==> config.mk <==
export PLATFORM = asap7
export DESIGN_NAME = stream_cmd_responder
export DESIGN_NICKNAME = d
export VERILOG_FILES = /design/src/rtl/stream_cmd_pkg.sv /design/src/rtl/stream_cmd_responder.sv
export SDC_FILE = /design/constraint.sdc
export NUM_CORES = 1
export LEC_CHECK = 0
export BUFFER_PORTS_ARGS = -buffer_cell BUFx2_ASAP7_75t_R
export CAP_MARGIN = 20
export CELL_PAD_IN_SITES_DETAIL_PLACEMENT = 2
export CELL_PAD_IN_SITES_GLOBAL_PLACEMENT = 2
export CORE_MARGIN = 1.2
export CORE_UTILIZATION = 42
export CORNER = TC
export CTS_BUF_LIST = BUFx8_ASAP7_75t_R BUFx16f_ASAP7_75t_R
export DETAILED_ROUTE_END_ITERATION = 12
export GPL_TIMING_DRIVEN = 1
export PLACE_DENSITY = 0.92
export SETUP_SLACK_MARGIN = 40.0
export SYNTH_ARGS = -nofsm -noshare
export SYNTH_HDL_FRONTEND = slang
export SYNTH_SLANG_ARGS = --single-unit
==> constraint.sdc <==
# times in ps, capacitances in fF
create_clock -name clk -period 900 [get_ports clk]
set_input_delay 90 -clock clk [delete_from_list [all_inputs] [get_ports clk]]
set_output_delay 90 -clock clk [all_outputs]
set_load 0.5 [all_outputs]
==> src/rtl/stream_cmd_pkg.sv <==
// stream_cmd_pkg: command/response byte codes and FSM states for stream_cmd_responder.
package stream_cmd_pkg;
    localparam logic [7:0] CMD_WR  = 8'h57;
    localparam logic [7:0] CMD_RD  = 8'h52;
    localparam logic [7:0] RSP_ACK = 8'h06;
    localparam logic [7:0] RSP_NAK = 8'h15;
    typedef enum logic [2:0] {
        IDLE,
        ARGS,
        BUS_WR,
        BUS_RD,
        RD_WAIT,
        RESP
    } state_e;
endpackage

==> src/rtl/stream_cmd_responder.sv <==
// stream_cmd_responder: byte-stream command parser issuing 16-bit bus reads/writes and streaming back a response.
module stream_cmd_responder
    import stream_cmd_pkg::*;
#(
    parameter int unsigned TIMEOUT_CYCLES = 480000
) (
    input  logic        clk,
    input  logic        rst,
    input  logic [7:0]  in_data,
    input  logic        in_valid,
    output logic        in_ready,
    output logic [7:0]  out_data,
    output logic        out_valid,
    input  logic        out_ready,
    output logic [15:0] bus_addr,
    output logic [15:0] bus_wdata,
    output logic        bus_we,
    output logic        bus_re,
    input  logic [15:0] bus_rdata
);
    localparam int TW = $clog2(TIMEOUT_CYCLES + 1);

    state_e        state_q, state_d;
    logic [1:0]    idx_q, idx_d;
    logic          cmd_wr_q, cmd_wr_d;
    logic [15:0]   addr_q, addr_d;
    logic [15:0]   wdata_q, wdata_d;
    logic [15:0]   resp_q, resp_d;
    logic          more_q, more_d;
    logic [TW-1:0] tmo_q, tmo_d;
    logic          in_ready_q, in_ready_d;
    logic          out_valid_q, out_valid_d;
    logic [7:0]    out_data_q, out_data_d;
    logic          bus_we_q, bus_we_d;
    logic          bus_re_q, bus_re_d;
    logic          in_acc, out_acc;

    assign in_acc    = in_valid && in_ready_q;
    assign out_acc   = out_valid_q && out_ready;
    assign in_ready  = in_ready_q;
    assign out_valid = out_valid_q;
    assign out_data  = out_data_q;
    assign bus_we    = bus_we_q;
    assign bus_re    = bus_re_q;
    assign bus_addr  = addr_q;
    assign bus_wdata = wdata_q;

    always_comb begin
        state_d  = state_q;
        idx_d    = idx_q;
        cmd_wr_d = cmd_wr_q;
        addr_d   = addr_q;
        wdata_d  = wdata_q;
        resp_d   = resp_q;
        more_d   = more_q;
        tmo_d    = '0;
        case (state_q)
            IDLE: begin
                idx_d = '0;
                if (in_acc) begin
                    cmd_wr_d = in_data == CMD_WR;
                    state_d  = (in_data == CMD_WR || in_data == CMD_RD) ? ARGS : RESP;
                    resp_d   = {RSP_NAK, 8'h00};
                    more_d   = 1'b0;
                end
            end
            ARGS: begin
                if (in_acc) begin
                    idx_d   = idx_q + 2'd1;
                    addr_d  = idx_q == 2'd0 ? {in_data, addr_q[7:0]} :
                              idx_q == 2'd1 ? {addr_q[15:8], in_data} : addr_q;
                    wdata_d = idx_q == 2'd2 ? {in_data, wdata_q[7:0]} :
                              idx_q == 2'd3 ? {wdata_q[15:8], in_data} : wdata_q;
                    if (idx_q == (cmd_wr_q ? 2'd3 : 2'd1))
                        state_d = cmd_wr_q ? BUS_WR : BUS_RD;
                end else if (tmo_q == TW'(TIMEOUT_CYCLES - 1)) begin
                    state_d = IDLE;
                end else begin
                    tmo_d = tmo_q + 1'b1;
                end
            end
            BUS_WR: begin
                resp_d  = {RSP_ACK, 8'h00};
                more_d  = 1'b0;
                state_d = RESP;
            end
            BUS_RD: state_d = RD_WAIT;
            RD_WAIT: begin
                resp_d  = bus_rdata;
                more_d  = 1'b1;
                state_d = RESP;
            end
            RESP: begin
                if (out_acc) begin
                    resp_d  = {resp_q[7:0], 8'h00};
                    more_d  = 1'b0;
                    state_d = more_q ? RESP : IDLE;
                end
            end
            default: state_d = IDLE;
        endcase
        // Outputs are registered from the next state so they line up with state_q.
        in_ready_d  = state_d == IDLE || state_d == ARGS;
        out_valid_d = state_d == RESP;
        out_data_d  = state_d == RESP ? resp_d[15:8] : 8'h00;
        bus_we_d    = state_d == BUS_WR;
        bus_re_d    = state_d == BUS_RD;
    end

    always_ff @(posedge clk or negedge rst) begin
        if (!rst) begin
            state_q     <= IDLE;
            idx_q       <= '0;
            cmd_wr_q    <= 1'b0;
            addr_q      <= '0;
            wdata_q     <= '0;
            resp_q      <= '0;
            more_q      <= 1'b0;
            tmo_q       <= '0;
            in_ready_q  <= 1'b0;
            out_valid_q <= 1'b0;
            out_data_q  <= '0;
            bus_we_q    <= 1'b0;
            bus_re_q    <= 1'b0;
        end else begin
            state_q     <= state_d;
            idx_q       <= idx_d;
            cmd_wr_q    <= cmd_wr_d;
            addr_q      <= addr_d;
            wdata_q     <= wdata_d;
            resp_q      <= resp_d;
            more_q      <= more_d;
            tmo_q       <= tmo_d;
            in_ready_q  <= in_ready_d;
            out_valid_q <= out_valid_d;
            out_data_q  <= out_data_d;
            bus_we_q    <= bus_we_d;
            bus_re_q    <= bus_re_d;
        end
    end
endmodule

Word level (Yosys, flattened, before mapping)

Cells that the tools add are included.

Flip-flop bits (word level): 86
Input bits: 28

$add $sub $neg: 2
Equal/unequal tests: 19
Muxes and demuxes: 26
Bitwise operators: 2
Reductions and logical operators: 17

Operators with widths:

| operator              | count |
|---|---|
| $mux 16               | 4 |
| $pmux 16 s4           | 1 |
| $mux 19               | 3 |
| $mux 8                | 3 |
| $mux 3                | 7 |
| $add 19x1->19 const B | 1 |
| $eq 19x19->1 const B  | 1 |
| $eq 8x7->1 const B    | 2 |
| $pmux 3 s5            | 1 |
| $eq 3x2->1 const B    | 4 |
| $eq 3x3->1 const B    | 3 |
| $reduce_and 3->1      | 3 |
| $reduce_and 4->1      | 2 |
| $eq 3x1->1 const B    | 2 |
| $logic_not 3->1       | 2 |
| $ne 2x2->1 const B    | 3 |
| $eq 2x2->1 const B    | 2 |
| $mux 2                | 2 |
| $pmux 1 s4            | 1 |
| $pmux 2 s2            | 1 |
| $reduce_and 2->1      | 2 |
| $reduce_bool 4->1     | 1 |
| $mux 1                | 3 |
| $add 2x1->2 const B   | 1 |
| 8 further kinds       | 11 |

Longest topological paths before layout

Gate-level depths: netlist of the first run.

Word-level depth: 7
Depth in mapped cells: 8
Gate-level depth less buffers: 5

Least setup slack after synthesis of the first run

No wires, ideal clock.

Path kind: flip-flop to flip-flop
Start point: register tmo_q[0]
End point: register tmo_q[17]
Library setup time: 19.8 ps
Arrival time: 294.2 ps
Required time: 880.2 ps
Path slack: 586.0 ps
Cell stages (with the launch flop): 6
Path through: DFFASRHQNx1 -> OR4x2 -> OR5x1 -> OR4x1 -> OAI21x1 -> AND3x2

Word-level cells in the longest chain between the ends: 4
Elaborated cells between the ends (all ways): 5
Classes of those cells: add/sub (1); eq/ne (1); mux (3)

RTL lines:

| item                                          | line                                                   | text |
|---|---|---|
| from (decl)                                   | stream_cmd_responder.sv:30                             | `logic [TW-1:0] tmo_q, tmo_d;` |
| from (signal assigned)                        | stream_cmd_responder.sv:133                            | `tmo_q <= tmo_d;` |
| $add 19x1->19 or $eq 19x19->1 (tied branches) | stream_cmd_responder.sv:79, stream_cmd_responder.sv:76 |  |
| $mux 19 (*)                                   | stream_cmd_responder.sv:76                             | `end else if (tmo_q == TW'(TIMEOUT_CYCLES - 1)) begin` |
| $mux 19 (*)                                   | stream_cmd_responder.sv:68                             | `if (in_acc) begin` |
| $mux 19 (*)                                   | stream_cmd_responder.sv:57                             | `case (state_q)` |
| named net tmo_d[17]                           | stream_cmd_responder.sv:30                             |  |

The timed path passes the listed nets; every way through them passes the cells marked *.
A chain may end at the register's enable or synchronous reset.

Worst setup path in the final report of the first run

Start point: register state_q[0]
End point: register wdata_q[12], in the netlist bus_wdata[12]

Word-level cells in the longest chain between the ends: 2

RTL lines:

| item                              | line                        | text |
|---|---|---|
| from (decl)                       | stream_cmd_responder.sv:23  | `state_e state_q, state_d;` |
| from (signal assigned)            | stream_cmd_responder.sv:126 | `state_q <= state_d;` |
| $eq 3x1->1                        | stream_cmd_responder.sv:57  |  |
| $reduce_and 3->1 (no source line) | n/a                         |  |
| to (signal assigned)              | stream_cmd_responder.sv:130 | `wdata_q <= wdata_d;` |
| to (decl)                         | stream_cmd_responder.sv:27  | `logic [15:0] wdata_q, wdata_d;` |

Every way passes these cells.

==> impl_metrics.ini, run 1 <==
[synthesis]
yosys.area_share.simple = 0.189
synth_adder_area_share = 0
synth-seq-cells = 86
yosysTopAreaCell = DFFASRHQNx1
yosysWarnings = 1
yosysTopAreaCellShare = 0.556
syn_area_um2 = 58.6
synth_cells = 384
synth-compound-area-share = 0.164
ys_seq_area_frac = 0.556
synth_xor_area_frac = 0.0164
synth_comb_area_leader = simple AND/OR/NAND/NOR gates
synthTopCellsByArea = DFFASRHQNx1 (56%), INVx1 (5.1%), AO21x1 (4.2%), NAND2x1 (4.0%), OA21x2 (3.0%)
postSynthAreaPerCell_um2 = 0.153
synth_cell_types = 32

[timing]
fin_worst_skew_ps = 3.35
hold_viol_final = 0
drv_slew = 0
setup-violations-final = 0
tns_ps = 0
finalCriticalPeriod_ps = 347
rsz0062_at_grt = no
finalCritPeriodShare = 0.386
relSlewSlack = 0.439
fmax_mhz = 2880
whs_ps = 54.2
worstMarginPinSlew_ps = 180

[outcome]
status = finished, final reports clean

[grt]
grt_overflow = 0
grt_start_max_net_pins = 49
grt_pass1_wl_mm = 2.13
grt_pass1_vias = 4093
track_usage = 0.0851

[finish]
layout.nets = 563
fin_util = 0.520
diodes = 0
area_growth_syn_to_layout_pct = 21.3
final_area_um2 = 71.1
drive_above_1_share = 0.265

[power_and_ir_drop]
ir_drop_mv = 2.14
p_leak_uw = 0.0443
cellPowerDensity_nw_per_um2 = 6170
total_power_uw = 439

[setup_path]
cp_slowest_cell = DFFASRHQNx1
end_kind = register
cp-start-kind = register
worstPathRequired_ps = 935
path_cells = OR4x1 > OR3x1 > NAND2x1 > OA21x2
r2r_start = state_q[0]
critPathMaxFanout = 20
arrival_ps = 382
worst-setup-path-type = reg2reg
startpoint = state_q[0]
rr_worst_depth = 4
max_stage_delay_ps = 113
r2r_slack_ps = 553
r2r-end = bus_wdata[12]

[routing]
ant_nets = 0
drcViolationCount = 0
vias_per_cell = 6.56
routedWlPerCell_um = 2.16
vias = 4106
drt-pass1-iter-count = 4
drtIter0Drc = 121
wl_mm = 1.35

[worst_hold_path]
hold_path_class = reg2reg
worst_hold_path.num_cells = 1
hold_end = resp_q[12]
worstHoldStart = resp_q[12]

[clock_network]
h-tree-depth = 3
cts_root_buf = BUFx8
cts_buffer_depth = 2
clock_latency_ps = 54
clock_sinks = 86
cts_resized = 0
cts_post_setup_buffers_inserted = 0
ctsHoldBuffers = 0
numCtsBuffers = 9
clkSlewWorstSetupHoldPaths_ps = 17
cts_tree = done

[placement]
io_buffers = 71
place_area_um2 = 68.8
gp_congestion = 0.530
hpwlAfterDp_mm = 1.00

[floorplan]
io_pins = 72
num_rows = 43
coreArea_um2 = 137
die_h_um = 14.2
die_area_um2 = 202
dieWidth_um = 14.2
start_util = 0.429

[run]
cap_violations = 0
## state kept, by name, indices dropped and copies added, names as in the netlist
| name | count |
|---|---|
| idx_q | 2 |
| state_q | 3 |
| in_ready | 1 |
| tmo_q | 19 |
| bus_addr | 16 |
| cmd_wr_q | 1 |
| bus_we | 1 |
| resp_q | 16 |
| bus_re | 1 |
| out_data | 8 |
| more_q | 1 |
| bus_wdata | 16 |
| out_valid | 1 |
## cell usage in the layout, fill, tap and decap left out, types with 7 or more instances in the layout
cell type    instances
OR3x1               13
AND4x1               7
AO21x1              28
TIEHIx1             86
OA21x2              17
OAI21x1              7
NAND2x1             27
OA211x2              8
BUFx8               12
DFFASRHQNx1         86
INVx1               70
AND3x1              17
NOR2x1              15
AND2x2              18
OR4x1                8
BUFx2               71
AO32x1               8
## layer usage
layer,wire length (um),part of all wire,global-route usage
M2,505,0.37,0.182
M3,709,0.52,0.183
M4,87,0.064,0.0192
M5,50,0.037,0.0292
M6,0,0,0
M7,0,0,0
## worst max-delay path, delay by kind of cell (launching register included)
| kind | cells | cell delay, ps |
|---|---|---|
| flip-flops | 1 | 113 |
| AO/OA/AOI/OAI | 1 | 25 |
| AND/OR/NAND/NOR | 3 | 184 |
## cell usage after synthesis
master,n
DFFASRHQNx1,86
INVx1,69
AO21x1,28
NAND2x1,27
AND2x2,18
AND3x1,17
OA21x2,17
NOR2x1,15
OR3x1,13
BUFx2,11
AO32x1,8
OA211x2,8
OR4x1,8
AND4x1,7
OAI21x1,7
AO221x1,6
BUFx3,6
AOI221x1,4
AOI22x1,4
OR2x2,4
XOR2x2,4
AOI21x1,3
OR5x1,3
AND5x1,2
XNOR2x2,2
AND3x2,1
AO22x1,1
NAND3x1,1
NOR3x1,1
OR2x6,1
OR4x2,1
TIEHIx1,1
## how the worst max path moves through the flow
| stage | slack, ps | to | depth (start not counted) |
|---|---|---|---|
| 2_1_floorplan | 586 | tmo_q[17] | 5 |
| 3_3_place_gp | 565 | bus_wdata[14] | 6 |
| 3_5_place_dp | 559 | bus_wdata[6] | 6 |
| 4_1_cts | 558 | bus_wdata[8] | 4 |
| 5_1_grt | 546 | bus_wdata[8] | 4 |
| 6_report | 553 | bus_wdata[12] | 4 |
## power breakdown
group          internal [uW]  switching, uW
clock                   46.4           38.9
combinational           82.5           90.6
sequential               153           26.7
## cell type report
class                   count  area [um^2]
clock buffers              12         2.10
clock inverters             4        0.248
fillers                   905         65.5
inverters                  69         3.02
multi-input cells         211         21.6
flip-flops and latches     86         32.6
well taps                  86         2.51
tie cells                  86         3.76
repair buffers             72         5.26
## metrics by stage
step	cells	setup WS [ps]
3_3_place_gp	610	565
6_report	626	553
2_1_floorplan	469	586
5_1_grt	626	546
4_1_cts	626	558
3_5_place_dp	610	559
## cell families (layout without fill, tap and decap cells)
| family | Yosys count | in the layout |
|---|---|---|
| simple gates | 119 | 119 |
| buf+inv | 86 | 157 |
| xor+xnor | 6 | 6 |
| flops | 86 | 86 |
| compound gates | 86 | 86 |
| other cells | 1 | 86 |
(Power assumes the default switching activity.)
==> inputs of run 2 (changes only) <==
--- a/config.mk
+++ b/config.mk
@@ -10,12 +10,12 @@
 export CELL_PAD_IN_SITES_DETAIL_PLACEMENT = 2
 export CELL_PAD_IN_SITES_GLOBAL_PLACEMENT = 2
 export CORE_MARGIN = 1.2
-export CORE_UTILIZATION = 42
+export CORE_UTILIZATION = 39
 export CORNER = TC
 export CTS_BUF_LIST = BUFx8_ASAP7_75t_R BUFx16f_ASAP7_75t_R
 export DETAILED_ROUTE_END_ITERATION = 12
 export GPL_TIMING_DRIVEN = 1
-export PLACE_DENSITY = 0.92
+export PLACE_DENSITY = 0.87
 export SETUP_SLACK_MARGIN = 40.0
 export SYNTH_ARGS = -nofsm -noshare
 export SYNTH_HDL_FRONTEND = slang
==> constraint.sdc (replaced) <==
# times in ps, capacitances in fF
create_clock -name clk -period 355 [get_ports clk]
set_input_delay 35.5 -clock clk [delete_from_list [all_inputs] [get_ports clk]]
set_output_delay 35.5 -clock clk [all_outputs]
set_load 0.5 [all_outputs]
==> impl_metrics.ini, run 2 (synthesized netlist as in run 1, its figures left out) <==
[floorplan]
die_h_um = 14.7
io_pins = 72
dieWidth_um = 14.7
start_util = 0.404
num_rows = 44
die_area_um2 = 215
coreArea_um2 = 145

[routing]
wl_mm = 1.36
routedWlPerCell_um = 2.14
wl_m3_um = 693
drt-m2-wl_um = 526
drtIter0Drc = 104
ant_nets = 0
wl_m4_um = 85
drt-pass1-iter-count = 5
vias_per_cell = 6.61
routed.top_layer = M5
vias = 4213
drcViolationCount = 0

[power_and_ir_drop]
internal-power_uw = 715
swShare = 0.358
p_seq_frac = 0.401
power_switching_uw = 398
clockPowerShare = 0.188
ir_drop_mv = 3.20
combPwrFrac = 0.411
p_leak_uw = 0.0460
cellPowerDensity_nw_per_um2 = 15500
total_power_uw = 1110

[setup_path]
end_kind = register
cp_slowest_cell = DFFASRHQNx1
max_stage_delay_ps = 64
critical_path_buf_inv_count = 0
cp-start-kind = register
arrival_ps = 343
path_cells = OR4x2 > OR5x1 > OR4x1 > OAI21x1 > AND3x2
critPathMaxFanout = 7
r2r_slack_ps = 48
worst-setup-path-type = reg2reg
worst_path_dominant_cell_family = simple AND/OR/NAND/NOR gates
worstPathRequired_ps = 391

[worst_hold_path]
hold_path_class = in2async

[grt]
grt_pass1_vias = 4153
grt_start_max_net_pins = 87
grt_overflow = 0
grt_pass1_wl_mm = 2.16
track_usage = 0.0797

[finish]
layout_common_cells = DFFASRHQNx1 (86), TIEHIx1 (86), INVx1 (71), BUFx2 (71), AO21x1 (28)
fillers = 960
largest_reg_flops = 19
diodes = 0
largest-register = tmo_q
drive_above_1_share = 0.277
layout.nets = 572
area_growth_syn_to_layout_pct = 22.8

[run]
cap_violations = 0

[timing]
fmax_mhz = 3260
drv_slew = 0
tns_ps = 0
finalCriticalPeriod_ps = 307
rsz0062_at_grt = no
worstMarginPinSlew_ps = 176
relSlewSlack = 0.451
fin_worst_skew_ps = 3.68
setup-violations-final = 0
hold_viol_final = 0
finalCritPeriodShare = 0.864

[placement]
gp_congestion = 0.533
hpwlAfterDp_um = 985
io_buffers = 71

[clock_network]
ctsHoldBuffers = 0
cts_tree = done
h-tree-depth = 3
numCtsBuffers = 9
clkSlewWorstSetupHoldPaths_ps = 18
clock_sinks = 86
cts_buffer_depth = 2
cts_root_buf = BUFx8
clock_latency_ps = 55

[outcome]
status = finished, final reports clean
==> run 2: repair_timing <==
item,CTS,global route
setup endpoints to repair,9,10
setup buffers,1,2
endpoints found under the hold margin,0,0
pin swaps,1,0
resized for setup,1,1
==> run 2: through the flow <==
step	area (um^2)	instances	hold slack, ps	setup slack (ps)	util
finish	72.0	637	0.0963	48.4	0.497
global route	72.0	637	0.165	41.5	0.497
CTS	71.8	635	1.64	42.9	0.495
detailed placement	69.4	618	55.6	32.4	0.479
global placement	69.4	618	54.6	38.2	0.479
floorplan	62.3	469	14.3	41.0	-
==> run 2: worst paths after layout <==
path,startpoint,end,cells past startpoint
max,tmo_q[3],tmo_q[17],5
min,rst,bus_wdata[10],2
max reg2reg,tmo_q[3],tmo_q[17],5
min reg2reg,resp_q[8],resp_q[8],1
max in group asynchronous,rst,resp_q[2],2
min in group clk,bus_rdata[15],resp_q[15],3
==> run 2: power groups by stage <==
stage	clock [uW]	sequential [uW]	combinational (uW)
after floorplan	0	443	337
after global placement	0	450	444
after detailed placement	0	453	454
after CTS	211	447	460
after global routing	222	452	485
final	209	446	458
==> run 2: per-layer routing <==
metal	track usage	vias to the layer above
M1	-	1517
M2	0.170	2464
M3	0.169	183
M4	0.0206	49
M5	0.0288	0
M6	0	0
M7	0	-
==> run 2: cell type report <==
| class | count | area [um^2] | share of cell area |
|---|---|---|---|
| clock inverters | 5 | 0.306 | 0.00425 |
| clock buffers | 11 | 1.92 | 0.0267 |
| tie cells | 86 | 3.76 | 0.0522 |
| repair buffers | 81 | 6.11 | 0.0849 |
| inverters | 69 | 3.02 | 0.0419 |
| multi-input cells | 211 | 21.7 | 0.302 |
| well taps | 88 | 2.57 | 0.0356 |
| flip-flops and latches | 86 | 32.6 | 0.453 |
==> inputs of run 3 (changes only) <==
--- a/config.mk
+++ b/config.mk
@@ -14,7 +14,7 @@
 export CORNER = TC
 export CTS_BUF_LIST = BUFx8_ASAP7_75t_R BUFx16f_ASAP7_75t_R
 export DETAILED_ROUTE_END_ITERATION = 12
-export GPL_TIMING_DRIVEN = 1
+export GPL_TIMING_DRIVEN = 0
 export PLACE_DENSITY = 0.87
 export SETUP_SLACK_MARGIN = 40.0
 export SYNTH_ARGS = -nofsm -noshare
==> impl_metrics.ini, run 3 (synthesized netlist as in run 1, its figures left out) <==
[timing]
finalCritPeriodShare = 0.870
setup-violations-final = 0
fmax_mhz = 3240
tns_ps = 0
hold_viol_final = 0
fin_worst_skew_ps = 2.96
fin_ws_ps = 46.1
drv_slew = 0
relSlewSlack = 0.547
worstMarginPinSlew_ps = 145
rsz0062_at_grt = no
finalCriticalPeriod_ps = 309

[floorplan]
io_pins = 72
coreArea_um2 = 145
die_h_um = 14.7
start_util = 0.404
dieWidth_um = 14.7
die_area_um2 = 215
num_rows = 44

[finish]
fin_cells = 656
layout_common_cells = DFFASRHQNx1 (86), TIEHIx1 (86), BUFx2 (81)
largest-register = tmo_q
largest_reg_flops = 19
area_growth_syn_to_layout_pct = 25.6
diodes = 0
layout.nets = 592
fillers = 981
drive_above_1_share = 0.298

[placement]
gp_congestion = 0.523
hpwlAfterDp_mm = 1.02
pre_cts_slack_ps = 20.0
place_inst = 629
io_buffers = 71

[clock_network]
cts_buffer_depth = 2
h-tree-depth = 3
numCtsBuffers = 9
clock_sinks = 86
clock_latency_ps = 54
clkSlewWorstSetupHoldPaths_ps = 16
cts_tree = done
cts_root_buf = BUFx8

[routing]
routedWlPerCell_um = 2.11
drtIter0Drc = 94
wl_mm = 1.38
vias_per_cell = 6.48
drcViolationCount = 0
ant_nets = 0
drt-pass1-iter-count = 4
vias = 4248

[setup_path]
end_kind = register
worstPathRequired_ps = 392
worst-setup-path-type = reg2reg
arrival_ps = 346
r2r_slack_ps = 46
critPathMaxFanout = 5
cp-start-kind = register

[power_and_ir_drop]
swShare = 0.357
combPwrFrac = 0.438
p_seq_frac = 0.397
ir_drop_mv = 3.30
cellPowerDensity_nw_per_um2 = 15200
internal-power_uw = 717
clockPowerShare = 0.165
p_leak_uw = 0.0488
power_switching_uw = 398
total_power_uw = 1120

[grt]
track_usage = 0.0804
grt_start_max_net_pins = 47
grt_pass1_wl_mm = 2.18
grt_pass1_vias = 4232
grt_overflow = 0

[outcome]
status = finished, final reports clean

[worst_hold_path]
hold_path_class = in2reg

[run]
cap_violations = 0
[run 3: changes by cell type in the layout (fill, tap and decap cells not counted), moves of 2 or more]
cell   change
BUFx3      +8
BUFx2     +10
BUFx8      -2
INVx1      +2
[run 3: through the flow]
step | hold slack (ps) | util | cell area, um^2
2_1_floorplan | 14.3 | - | 62.3
4_1_cts | 2.11 | 0.504 | 73.1
3_5_place_dp | 53.9 | 0.487 | 70.5
5_1_grt | 0.294 | 0.508 | 73.6
3_3_place_gp | 54.1 | 0.483 | 70.1
6_report | 3.43 | 0.508 | 73.6
[run 3: final timing paths]
kind                       cells after the start            end     startpoint
max                                            5      tmo_q[17]       tmo_q[8]
min                                            3     resp_q[11]  bus_rdata[11]
max reg2reg                                    5      tmo_q[17]       tmo_q[8]
min reg2reg                                    1     resp_q[10]     resp_q[10]
max in group asynchronous                      3      resp_q[9]            rst
min in group asynchronous                      2  bus_wdata[10]            rst
[run 3: cell type report]
cell class / instances / area [um^2] / share of cell area
plain buffers: 17 / 1.43 / 0.0194
tie cells: 86 / 3.76 / 0.0511
multi-input cells: 211 / 21.7 / 0.295
flip-flops and latches: 86 / 32.6 / 0.443
inverters: 69 / 3.02 / 0.0410
repair buffers: 84 / 6.66 / 0.0905
clock buffers: 9 / 1.57 / 0.0214
clock inverters: 6 / 0.292 / 0.00396
well taps: 88 / 2.57 / 0.0349
[run 3: what timing repair did]
action | in CTS | in global routing
pin swaps | 3 | 2
hold endpoints to repair | 8 | 0
setup endpoints to repair | 25 | 10
resized for setup | 0 | 6
setup buffers | 7 | 4
hold buffers | 1 | 0
[run 3: power by group through the flow]
stage          sequential, uW  combinational, uW  clock (uW)
5_1_grt                   449                518         197
2_1_floorplan             443                337           0
3_3_place_gp              450                461           0
4_1_cts                   443                489         187
3_5_place_dp              453                473           0
6_report                  442                489         184
[run 3: per-layer routing]
metal | wire [um] | GRT usage | vias up
M1 | - | - | 1556
M2 | 540 | 0.176 | 2448
M3 | 711 | 0.168 | 191
M4 | 78 | 0.0189 | 53
M5 | 53 | 0.0290 | 0
M6 | 0 | 0 | 0
M7 | 0 | 0 | -
[run 3: critical path: stages (launching register included)]
cell and delay [ps]:
DFFASRHQNx1 80, OR4x1 48, OR5x1 58, OR4x1 55
OAI21x1 18, AND3x2 30
